<file path="src/rtl/out_arbiter.sv">
// out_arbiter: round-robin arbiter time-sharing the output pins between up to
// N_REQ submodule datapaths. Grants last at least MIN_HOLD cycles; a waiting
// requester preempts after MAX_HOLD. One blank GAP cycle separates grants.
// A force mode pins the bus to one requester for debug.
// The per-requester release strobe is named 'rel' because 'release' is a
// reserved word in SystemVerilog.
module out_arbiter #(
  parameter  int N_REQ    = 4,
  parameter  int DATA_W   = 8,
  parameter  int MIN_HOLD = 4,
  parameter  int MAX_HOLD = 16,
  localparam int IDX_W    = $clog2(N_REQ),
  localparam int HOLD_W   = $clog2(MAX_HOLD) + 1
) (
  input  logic                    clk,
  input  logic                    rst,
  input  logic [N_REQ-1:0]        req,
  input  logic [N_REQ-1:0]        rel,
  input  logic [N_REQ*DATA_W-1:0] data_in,
  input  logic                    force_en,
  input  logic [IDX_W-1:0]        force_sel,
  output logic [N_REQ-1:0]        grant,
  output logic [DATA_W-1:0]       bus_out,
  output logic                    busy,
  output logic [7:0]              switch_cnt
);

  typedef enum logic [1:0] {S_IDLE, S_GRANT, S_GAP} state_t;

  state_t            state, state_nx;
  logic [IDX_W-1:0]  gidx, gidx_nx;
  logic [IDX_W-1:0]  rr_ptr, rr_nx;
  logic [HOLD_W-1:0] hold_cnt, hold_nx;
  logic              rel_pend, rel_pend_nx;
  // Set when the current grant was entered through force mode; lets a rising
  // force_en be told apart from a grant that force mode is already holding.
  logic              forced, forced_nx;
  logic [7:0]        switch_cnt_nx;

  logic [N_REQ-1:0]  gidx_oh;
  logic              scan_hit;
  logic [IDX_W-1:0]  scan_idx;
  logic              done, others_wait, min_ok, max_ok;

  assign gidx_oh     = N_REQ'(1) << gidx;
  assign done        = rel_pend | rel[gidx] | ~req[gidx];
  assign others_wait = |(req & ~gidx_oh);
  assign min_ok      = hold_cnt >= HOLD_W'(MIN_HOLD - 1);
  assign max_ok      = hold_cnt >= HOLD_W'(MAX_HOLD - 1);

  // Round-robin scan: first requester at or after rr_ptr. N_REQ is a power of
  // two, so the IDX_W-bit sum wraps modulo N_REQ on its own. Scanning from the
  // far end lets the nearest hit overwrite earlier ones.
  always_comb begin
    scan_hit = 1'b0;
    scan_idx = rr_ptr;
    for (int s = N_REQ - 1; s >= 0; s--) begin
      if (req[rr_ptr + IDX_W'(s)]) begin
        scan_hit = 1'b1;
        scan_idx = rr_ptr + IDX_W'(s);
      end
    end
  end

  // Next-state and register-update logic for the IDLE/GRANT/GAP sequencer.
  always_comb begin
    // NOTE: every signal gets a hold-value default first so no path can infer a latch.
    state_nx      = state;
    gidx_nx       = gidx;
    rr_nx         = rr_ptr;
    hold_nx       = hold_cnt;
    rel_pend_nx   = rel_pend;
    forced_nx     = forced;
    switch_cnt_nx = switch_cnt;

    unique case (state)
      S_IDLE: begin
        if (force_en || scan_hit) begin
          state_nx    = S_GRANT;
          gidx_nx     = force_en ? force_sel : scan_idx;
          forced_nx   = force_en;
          hold_nx     = '0;
          rel_pend_nx = 1'b0;
          if (switch_cnt != 8'hFF) switch_cnt_nx = switch_cnt + 8'd1;
        end
      end

      S_GRANT: begin
        if (forced) begin
          // Debug hold: only dropping force or retargeting it ends the grant.
          if (!force_en || (force_sel != gidx)) state_nx = S_GAP;
        end else if (force_en) begin
          // Force raised over an auto grant: leave at once, ignoring MIN_HOLD.
          state_nx = S_GAP;
          rr_nx    = gidx + IDX_W'(1);
        end else begin
          if (hold_cnt != '1) hold_nx = hold_cnt + HOLD_W'(1);
          if (rel[gidx]) rel_pend_nx = 1'b1;
          if ((min_ok && done) || (max_ok && others_wait)) begin
            state_nx = S_GAP;
            rr_nx    = gidx + IDX_W'(1);
          end
        end
      end

      S_GAP: state_nx = S_IDLE;

      default: state_nx = S_IDLE;
    endcase
  end

  // State register with asynchronous active-high reset.
  always_ff @(posedge clk or posedge rst) begin
    if (rst) begin
      state      <= S_IDLE;
      gidx       <= '0;
      rr_ptr     <= '0;
      hold_cnt   <= '0;
      rel_pend   <= 1'b0;
      forced     <= 1'b0;
      switch_cnt <= '0;
    end else begin
      // NOTE: non-blocking assignments so every register samples pre-edge values.
      state      <= state_nx;
      gidx       <= gidx_nx;
      rr_ptr     <= rr_nx;
      hold_cnt   <= hold_nx;
      rel_pend   <= rel_pend_nx;
      forced     <= forced_nx;
      switch_cnt <= switch_cnt_nx;
    end
  end

  // Outputs decode the registered state, so reset clears them without a clock.
  always_comb begin
    grant   = (state == S_GRANT) ? gidx_oh : '0;
    bus_out = (state == S_GRANT) ? data_in[gidx*DATA_W +: DATA_W] : '0;
    busy    = (state != S_IDLE);
  end

endmodule

</file>
<file path="config.mk">
export PLATFORM = ihp-sg13g2
export DESIGN_NAME = out_arbiter
export DESIGN_NICKNAME = d
export VERILOG_FILES = /design/src/rtl/out_arbiter.sv
export SDC_FILE = /design/constraint.sdc
export NUM_CORES = 1
export LEC_CHECK = 0
export BUFFER_PORTS_ARGS = -buffer_cell sg13g2_buf_1
export CAP_MARGIN = 40
export CORE_UTILIZATION = 25
export CTS_CLUSTER_DIAMETER = 120
export DETAILED_ROUTE_END_ITERATION = 8
export SLEW_MARGIN = 20
export SYNTH_ARGS = -nofsm -noshare
export SYNTH_HDL_FRONTEND = slang
export SYNTH_SLANG_ARGS = --single-unit
</file>
<file path="constraint.sdc">
create_clock -name clk -period 1.5 [get_ports clk]
set_input_delay 0.075 -clock clk [delete_from_list [all_inputs] [get_ports clk]]
set_output_delay 0.075 -clock clk [all_outputs]
set_load 0.02 [all_outputs]
</file>
== Word level (Yosys, flattened, before mapping) ==
Cells that the tools add are included.
Operators by class
  equal/unequal tests: 11
  multiplexer cells: 41
  bitwise logic cells: 6
  divide/modulo/power cells: 0
  multiply operators: 0
  magnitude comparators: 7
  add/subtract/negate cells: 6
  shifts and indexed selects: 2
  reduce and logical (&&, ||, !) cells: 17
Operators by type and width (count)
  $shiftx A32 B6 Y8: 1
  $mux W2: 12
  $mux W5: 4
  $lt A2 B3 Y1 const B: 5
  $mux W1: 14
  $bmux W1 S2: 6
  $ne A2 B2 Y1 const B: 5
  $pmux W5 S2: 1
  $reduce_and A5 Y1: 2
  $reduce_and A3 Y1: 3
  $add A8 B1 Y8 const B: 1
  $mux W8: 1
  $ne A8 B8 Y1 const B: 1
  $reduce_bool A2 Y1: 3
  $add A5 B1 Y5 const B: 1
  $ge A5 B2 Y1 const B: 1
  $ge A5 B4 Y1 const B: 1
  $ne A5 B5 Y1 const B: 1
  $add A2 B1 Y2 const B: 2
  $add A2 B2 Y2 const B: 2
  $and A4 B4 Y4: 1
  $mux W4: 1
  $ne A4 B4 Y1 const B: 1
  $not A4 Y4: 1
  14 further kinds: 19
Storage, ports and cells
  flip-flop bits (word level): 21
  input bits: 45
  word-level logic and storage cells: 97
  memories: 0
  memory bits (writable): 0
  output and inout port bits: 21
  memory bits (read-only): 0
  latch bits: 0

== Logic depth before layout (Yosys ltp) ==
Gate-level depths: netlist of run 1.
  word-level depth: 10
  gate-level depth with buffers: 7
  gate-level depth less buffers: 6

== Worst setup path before layout of run 1 ==
Ideal clock, no wire load.
  path kind: register to register
  start: reg gidx[0]
  end: reg rr_ptr[1]
  arrival time: 1.020 ns
  clock period less this slack: 1.142 ns
  data required time: 1.378 ns
  slack: 0.358 ns
  buffers on the path: 1
  setup time: 0.122 ns
  cell stages (with the launch flop): 7
  path through: dfrbpq_1 > buf_8 > mux4_1 > nor3_2 > o21ai_1 > o21ai_1 > mux2_1
On the way
  cells in the longest elaborated chain, start to end: 8
  elaborated cells on any way between the ends: 19
  those cells by class: add/sub (1); shift (1); mux (6); bitwise (5); reduce/logical (6)
Ends and longest elaborated chain
  start: declaration: line 31  | logic [IDX_W-1:0] gidx, gidx_nx;
  start signal: assignment: line 125  | gidx <= gidx_nx;
  $bmux W1 S2 / $shl A1 B2 Y4 (equally long branches): line 46, 45
  $mux W1 (implied by the code) / $not A4 Y4 (equally long branches): line 46, 47
  $or A1 B1 Y1 (tied with other cells): line 46  | assign done = rel_pend | rel[gidx] | ~req[gidx];
  $or A1 B1 Y1 / $reduce_or A4 Y1 (equally long branches): line 46, 47
  $logic_and A1 B1 Y1: line 99  | if ((min_ok && done) || (max_ok && others_wait)) begin
  $logic_or A1 B1 Y1: line 99
  $reduce_bool A2 Y1 (no source line)
  $reduce_and A3 Y1 (no source line)
  end signal: assignment: line 126  | rr_ptr <= rr_nx;
  end: declaration: line 32  | logic [IDX_W-1:0] rr_ptr, rr_nx;
Several ways; a longest one is shown, not always the timed one. The select of a mux whose other input is x is not followed.
A chain may end at the register's enable or synchronous reset.

== Worst setup path after layout of run 1 ==
  start: reg gidx[0]
  end: out bus_out[4]
On the way
  cells in the longest elaborated chain, start to end: 2
Ends and longest elaborated chain
  $shiftx A32 B6 Y8: line 137  | bus_out = (state == S_GRANT) ? data_in[gidx*DATA_W +: DATA_W] : '0;
  $mux W8: line 137
  end: declaration: line 23  | output logic [DATA_W-1:0] bus_out,
Every way passes these cells.

==> run summary, run 1 <==
Ant. Diodes -> 0
Net Sw Power -> 892.6 µW
post-DP HPWL -> 4.897 mm
Gate power share -> 45.0%
Arrival @ worst endpoint -> 1.32 ns
worst r2r dst -> rr_ptr[0]
share of cells above drive strength 1 -> 4.681%
initial drt markers -> 53
Final #Nets -> 279
Final Critical Period -> 1.400 ns
CTS max path bufs -> 2
mux contribution to synthesized area -> 18.52%
WHS Path Cells -> 4
drt pass-1 iters -> 4
Seq/Total Area, Yosys -> 38.89%
Area contributors post-synth -> dfrbpq_1 (39%), mux4_1 (14%), o21ai_1 (5.5%), mux2_1 (4.1%), nor2_1 (3.8%)
CTS Hold Bufs -> 0
Ys Warns -> 1
CP cell instances -> buf_2, buf_2, mux4_1, and2_1, buf_1
Root Buffer -> buf_4
vias per cell -> 5.706
total power -> 2709 µW
Tot GR Track Use -> 4.321%
final hold vios -> 0
slowest CP cell -> dfrbpq_1
Clock Skews -> 0.003230 ns
largest family of logic cells by synthesized area -> simple AND/OR/NAND/NOR gates
Hold Path End -> gidx[1]
critical path fanouts, max -> 8
path category of the worst min-delay check -> in2reg
cell area after layout -> 0.003211 mm²
flop2flop setup slack -> 0.18 ns
Total Wirelength -> 5.820 mm
Post-Syn Area per Cell -> 16.96 µm²
CTS tree -> done
Metal2 Wirelength -> 3.244 mm
initial antenna violation count -> 0
Mapped Cells -> 156
Mapped Nets -> 201
Crit. End Element -> primary output
placed cell area -> 0.003119 mm²
Max rail drop VDD -> 5.615 mV
Worst setup SP type -> register
synthesized cell area -> 0.002645 mm²
initial core utilization -> 26.33%
Synth Register Bits -> 21
I/O pins -> 66
Reg power frac -> 45.3%
# DRC -> 0
Clk pwr share -> 9.7%
core box area -> 0.01005 mm²
final non-filler cell total -> 235
worst setup path startpoint -> gidx[0]
CTS H-tree lvls -> 2
largest net degree at the start of global routing -> 9
storage element area -> 0.001029 mm²
row cnt -> 26
CTS buffer count -> 5
Tapcell Cnt -> 0
die area -> 0.01901 mm²
outcome -> complete, no violations
final setup margin -> 0.1000 ns
CP delay by family, top -> buffers and inverters
clock latency on the worst-skew pair -> 0.19 ns
GP Congestion -> 0.5253
max-fanout violation count -> 0
largest stage delay on the critical path -> 0.29 ns
CP dominant cell by count -> buf_2
area fraction in compound gates after synthesis -> 9.324%
Critical R2R Launch -> gidx[0]
first-pass GRT wire length -> 9.388 mm
CP Class -> reg2out
Final Cycle Share -> 93.33%
Lkg Pwr -> 0.4366 µW
top cell type's share of synthesized area -> 38.89%
max-slew violations -> 0
hold_sp -> force_sel[1]
DRT antenna net count -> 0
post-synthesis cell type with the largest combined area -> dfrbpq_1
Fin Setup TNS -> 0 ns
IO Port Bufs -> 65
wire per inst -> 24.77 µm
Yosys cell types -> 28
clk sinks -> 21
DIE HEIGHT -> 137.9 µm
post-synthesis simple-gate area fraction -> 23.05%
XOR/XNOR Fraction of Synth Area -> 4.938%
Worst EP required -> 1.42 ns
Syn-to-layout area delta -> 21.40%
pwr dens -> 843.4 mW/mm²
RSZ-0062 raised after global routing -> no
max-cap violations -> 0
grt ovf -> 0
routed via count -> 1341
Slew @ Worst Pin -> 0.3192 ns
Reg clk slew, reported paths -> 0.05 ns
Place WS -> 0.1185 ns
Sw Ratio -> 32.96%
Final setup viols -> 0
Max transition margin -> 87.27%
footprint of the multi-input gates -> 0.001477 mm²
fmax -> 0.7143 GHz
Filler Cell Count -> 683
Metal3 WL -> 2.565 mm
Die W -> 137.9 µm
Int Power -> 1815 µW
WP buf/inv -> 3
Metal4 routed WL -> 11 µm
R2R cell count -> 5
vias in the first global route -> 1497
dpl cells -> 227
placed cells by master, fill, tap and decap left out, types with 3 or more instances in the layout:
master     n
buf_1     75
dfrbpq_1  21
o21ai_1   16
nor2_1    14
inv_1     13
and2_1    10
mux4_1    10
nand2_1    9
nand3_1    8
nand2b_1   7
a21oi_1    6
mux2_1     6
xor2_1     5
nor3_1     5
buf_4      5
xnor2_1    4
nor4_1     4
nor2b_1    4
a22oi_1    3
cell families after synthesis:
| logic type | count (synthesis) |
|---|---|
| mux | 16 |
| buf+inv | 16 |
| xor+xnor | 9 |
| flops | 21 |
| simple gates | 68 |
| compound gates | 26 |
cells in the mapped netlist, drive strengths merged:
cell	instances
dfrbpq	21
o21ai	16
nor2	14
and2	10
inv	10
mux4	10
nand2	9
nand3	8
nand2b	7
nor3	7
a21oi	6
buf	6
mux2	6
nor2b	5
xor2	5
nor4	4
xnor2	4
a22oi	3
or2	2
a221oi	1
nand4	1
or4	1
per-layer routing:
metal   track usage [%]  share of wire [%]
Metal3            6.861                 44
Metal2            10.92                 56
Metal4                0               0.19
Metal5                0                  0
power groups by stage:
stage / logic [µW] / registers (µW) / clock network (µW)
6_report: 1220 / 1230 / 262
5_1_grt: 1340 / 1250 / 291
4_1_cts: 1240 / 1230 / 271
3_5_place_dp: 1230 / 1240 / 0
3_3_place_gp: 1220 / 1230 / 0
2_1_floorplan: 952 / 1230 / 0
worst register-to-register path, stage by stage (launching register included):
cell,delay (ns)
dfrbpq_1,0.29
mux4_1,0.31
nor3_2,0.10
o21ai_1,0.12
o21ai_1,0.19
mux2_1,0.20
final cells by class:
type                            instances  share of cell area, %
Multi-Input combinational cell        119                  45.99
Sequential cell                        21                  32.03
Clock inverter                          3                 0.5085
Clock buffer                            5                  2.260
Timing Repair Buffer                   77                  17.51
Inverter                               10                  1.695
sequential cells by signal (all words and copies together), names as in the netlist:
signal	count
forced	1
gidx	2
hold_cnt	5
rel_pend	1
rr_ptr	2
state	2
switch_cnt	8
what timing repair did:
action,CTS,global route
gates cloned,0,0
setup buffers,0,0
gates resized for setup,1,1
setup endpoints to repair,5,5
how the worst max path moves through the flow:
stage | endpoint | slack, ns | depth (start not counted)
after floorplan | rr_ptr[1] | 0.36 | 6
after global placement | bus_out[3] | 0.13 | 5
after detailed placement | bus_out[3] | 0.12 | 5
after global routing | bus_out[3] | 0.02 | 5
final | bus_out[4] | 0.10 | 5
after CTS | bus_out[3] | 0.01 | 5
metrics by stage:
stage,hold slack [ns],utilization (%)
after floorplan,0.2722,-
after global placement,0.2822,31.04
after detailed placement,0.2858,31.04
after CTS,0.1863,31.94
after global routing,0.2032,31.96
final,0.1897,31.96
Note: power is estimated with default switching activity, not from simulation.
==> run 2, diff against run 1 <==
--- a/config.mk
+++ b/config.mk
@@ -10,6 +10,8 @@
 export CORE_UTILIZATION = 25
 export CTS_CLUSTER_DIAMETER = 120
 export DETAILED_ROUTE_END_ITERATION = 8
+export RECOVER_POWER = 25
+export REMOVE_ABC_BUFFERS = 1
 export SLEW_MARGIN = 20
 export SYNTH_ARGS = -nofsm -noshare
 export SYNTH_HDL_FRONTEND = slang
==> run summary, run 2 (synthesized netlist as in run 1, its figures left out) <==
footprint of the multi-input gates -> 0.001477 mm² (unchanged)
Arrival @ worst endpoint -> 1.33 ns (was 1.32 ns)
clk sinks -> 21 (unchanged)
routed via count -> 1384 (was 1341)
commonest non-fill, non-tap cell in the layout -> buf_1 (unchanged)
Lkg Pwr -> 0.4364 µW (was 0.4366 µW)
Filler Cell Count -> 683 (unchanged)
Tot GR Track Use -> 4.682% (was 4.321%)
vias per cell -> 5.864 (was 5.706)
max reg flops -> 8 (unchanged)
IO Port Bufs -> 65 (unchanged)
flop2flop setup slack -> 0.19 ns (was 0.18 ns)
CTS max path bufs -> 2 (unchanged)
worst r2r dst -> rr_ptr[1] (was rr_ptr[0])
critical path fanouts, max -> 8 (unchanged)
Worst EP required -> 1.42 ns (about the same)
GP Congestion -> 0.5203 (was 0.5253)
CTS H-tree lvls -> 2 (unchanged)
dpl cells -> 228 (was 227)
Max transition margin -> 91.09% (was 87.27%)
Tapcell Cnt -> 0 (unchanged)
die area -> 0.01901 mm² (unchanged)
Syn-to-layout area delta -> 21.88% (was 21.40%)
Reg clk slew, reported paths -> 0.05 ns (about the same)
max-slew violations -> 0 (unchanged)
CP Class -> reg2out (unchanged)
R2R cell count -> 5 (unchanged)
largest reg by FF count -> switch_cnt (unchanged)
Worst setup SP type -> register (unchanged)
Final Core Density -> 32.09% (was 31.96%)
first-pass GRT wire length -> 9.993 mm (was 9.388 mm)
share of cells above drive strength 1 -> 4.661% (was 4.681%)
Ant. Diodes -> 0 (unchanged)
pwr dens -> 848.4 mW/mm² (was 843.4 mW/mm²)
Max rail drop VDD -> 4.550 mV (was 5.615 mV)
most frequent cells in the layout -> buf_1 (76), dfrbpq_1 (21), o21ai_1 (16) (was buf_1 (75), dfrbpq_1 (21), o21ai_1 (16))
Final #Nets -> 280 (was 279)
# DRC -> 0 (unchanged)
clock latency on the worst-skew pair -> 0.19 ns (about the same)
hold_sp -> force_sel[1] (unchanged)
Root Buffer -> buf_4 (unchanged)
grt ovf -> 0 (unchanged)
Final Cycle Share -> 93.67% (was 93.33%)
I/O pins -> 66 (unchanged)
Final setup viols -> 0 (unchanged)
initial antenna violation count -> 0 (unchanged)
DIE HEIGHT -> 137.9 µm (unchanged)
Die W -> 137.9 µm (unchanged)
Critical R2R Launch -> gidx[0] (unchanged)
Crit. End Element -> primary output (unchanged)
DRT antenna net count -> 0 (unchanged)
max-fanout violation count -> 0 (unchanged)
path category of the worst min-delay check -> in2reg (unchanged)
fmax -> 0.7117 GHz (was 0.7143 GHz)
largest registers -> switch_cnt (8), hold_cnt (5) (unchanged)
initial drt markers -> 72 (was 53)
Total Wirelength -> 6.205 mm (was 5.820 mm)
Global Route Metal2 Usage -> 13.25% (was 10.92%)
GR Layer Usage Metal3 -> 6.369% (was 6.861%)
storage element area -> 0.001029 mm² (unchanged)
core box area -> 0.01005 mm² (unchanged)
Clock Skews -> 0.008390 ns (was 0.003230 ns)
GRT busiest layer -> Metal2 (unchanged)
final non-filler cell total -> 236 (was 235)
outcome -> complete, no violations (unchanged)
CTS tree -> done (unchanged)
largest net degree at the start of global routing -> 9 (unchanged)
wire per inst -> 26.29 µm (was 24.77 µm)
hold slack -> 0.2355 ns (was 0.1897 ns)
drt pass-1 iters -> 4 (unchanged)
CTS Hold Bufs -> 0 (unchanged)
Fin Setup TNS -> 0 ns (unchanged)
RSZ-0062 raised after global routing -> no (unchanged)
max-cap violations -> 0 (unchanged)
vias in the first global route -> 1443 (was 1497)
initial core utilization -> 26.33% (unchanged)
Hold Path End -> state[0] (was gidx[1])
WHS Path Cells -> 5 (was 4)
final hold vios -> 0 (unchanged)
post-DP HPWL -> 5.145 mm (was 4.897 mm)
Metal4 GRT Util -> 0% (unchanged)
Final Critical Period -> 1.405 ns (was 1.400 ns)
row cnt -> 26 (unchanged)
CTS buffer count -> 5 (unchanged)
Slew @ Worst Pin -> 0.2233 ns (was 0.3192 ns)
==> run 2: how the worst max path moves through the flow <==
stage	from	endpoint	slack, ns	cells after the start
after CTS	gidx[0]	bus_out[2]	0.06	5
after detailed placement	gidx[0]	bus_out[2]	0.18	5
after floorplan	gidx[0]	rr_ptr[1]	-0.01	5
after global placement	gidx[0]	bus_out[4]	0.22	5
after global routing	gidx[0]	bus_out[2]	0.009	5
final	gidx[0]	bus_out[2]	0.09	5
==> run 2: power by group <==
| part | switching (µW) | internal (µW) | total, µW |
|---|---|---|---|
| clock network | 132 | 129 | 261 |
| logic | 614 | 635 | 1250 |
| registers | 163 | 1060 | 1230 |
| total | 909 | 1830 | 2740 |
==> run 2: timing repair <==
item	in CTS	in global routing
endpoints found under the setup margin	4	4
resized for setup	1	1
setup buffers	0	0
==> run 2: layout make-up <==
cell class / count / share of cell area [%]
Clock buffer: 5 / 2.251
Timing Repair Buffer: 78 / 17.84
Clock inverter: 3 / 0.5065
Inverter: 10 / 1.688
Sequential cell: 21 / 31.91
Multi-Input combinational cell: 119 / 45.81
==> run 2: per-stage QoR <==
step | instance area [µm²] | setup WS (ns) | power, µW
2_1_floorplan | 2560 | -0.01370 | 2121
3_3_place_gp | 3128 | 0.2192 | 2466
3_5_place_dp | 3128 | 0.1837 | 2489
4_1_cts | 3219 | 0.05905 | 2762
5_1_grt | 3224 | 0.009090 | 2921
6_report | 3224 | 0.09495 | 2736
==> run 2: critical path, stage by stage, from the launching register on <==
cell	delay [ns]
dfrbpq_1	0.31
buf_4	0.20
buf_2	0.17
mux4_1	0.26
and2_1	0.08
buf_1	0.11
==> run 2: metal layers <==
layer	up-vias	wire [µm]	part of all wire, %
Metal5	-	0	0
Metal4	0	144	2.3
Metal3	20	2343	38
Metal2	624	3716	60
Metal1	740	-	-
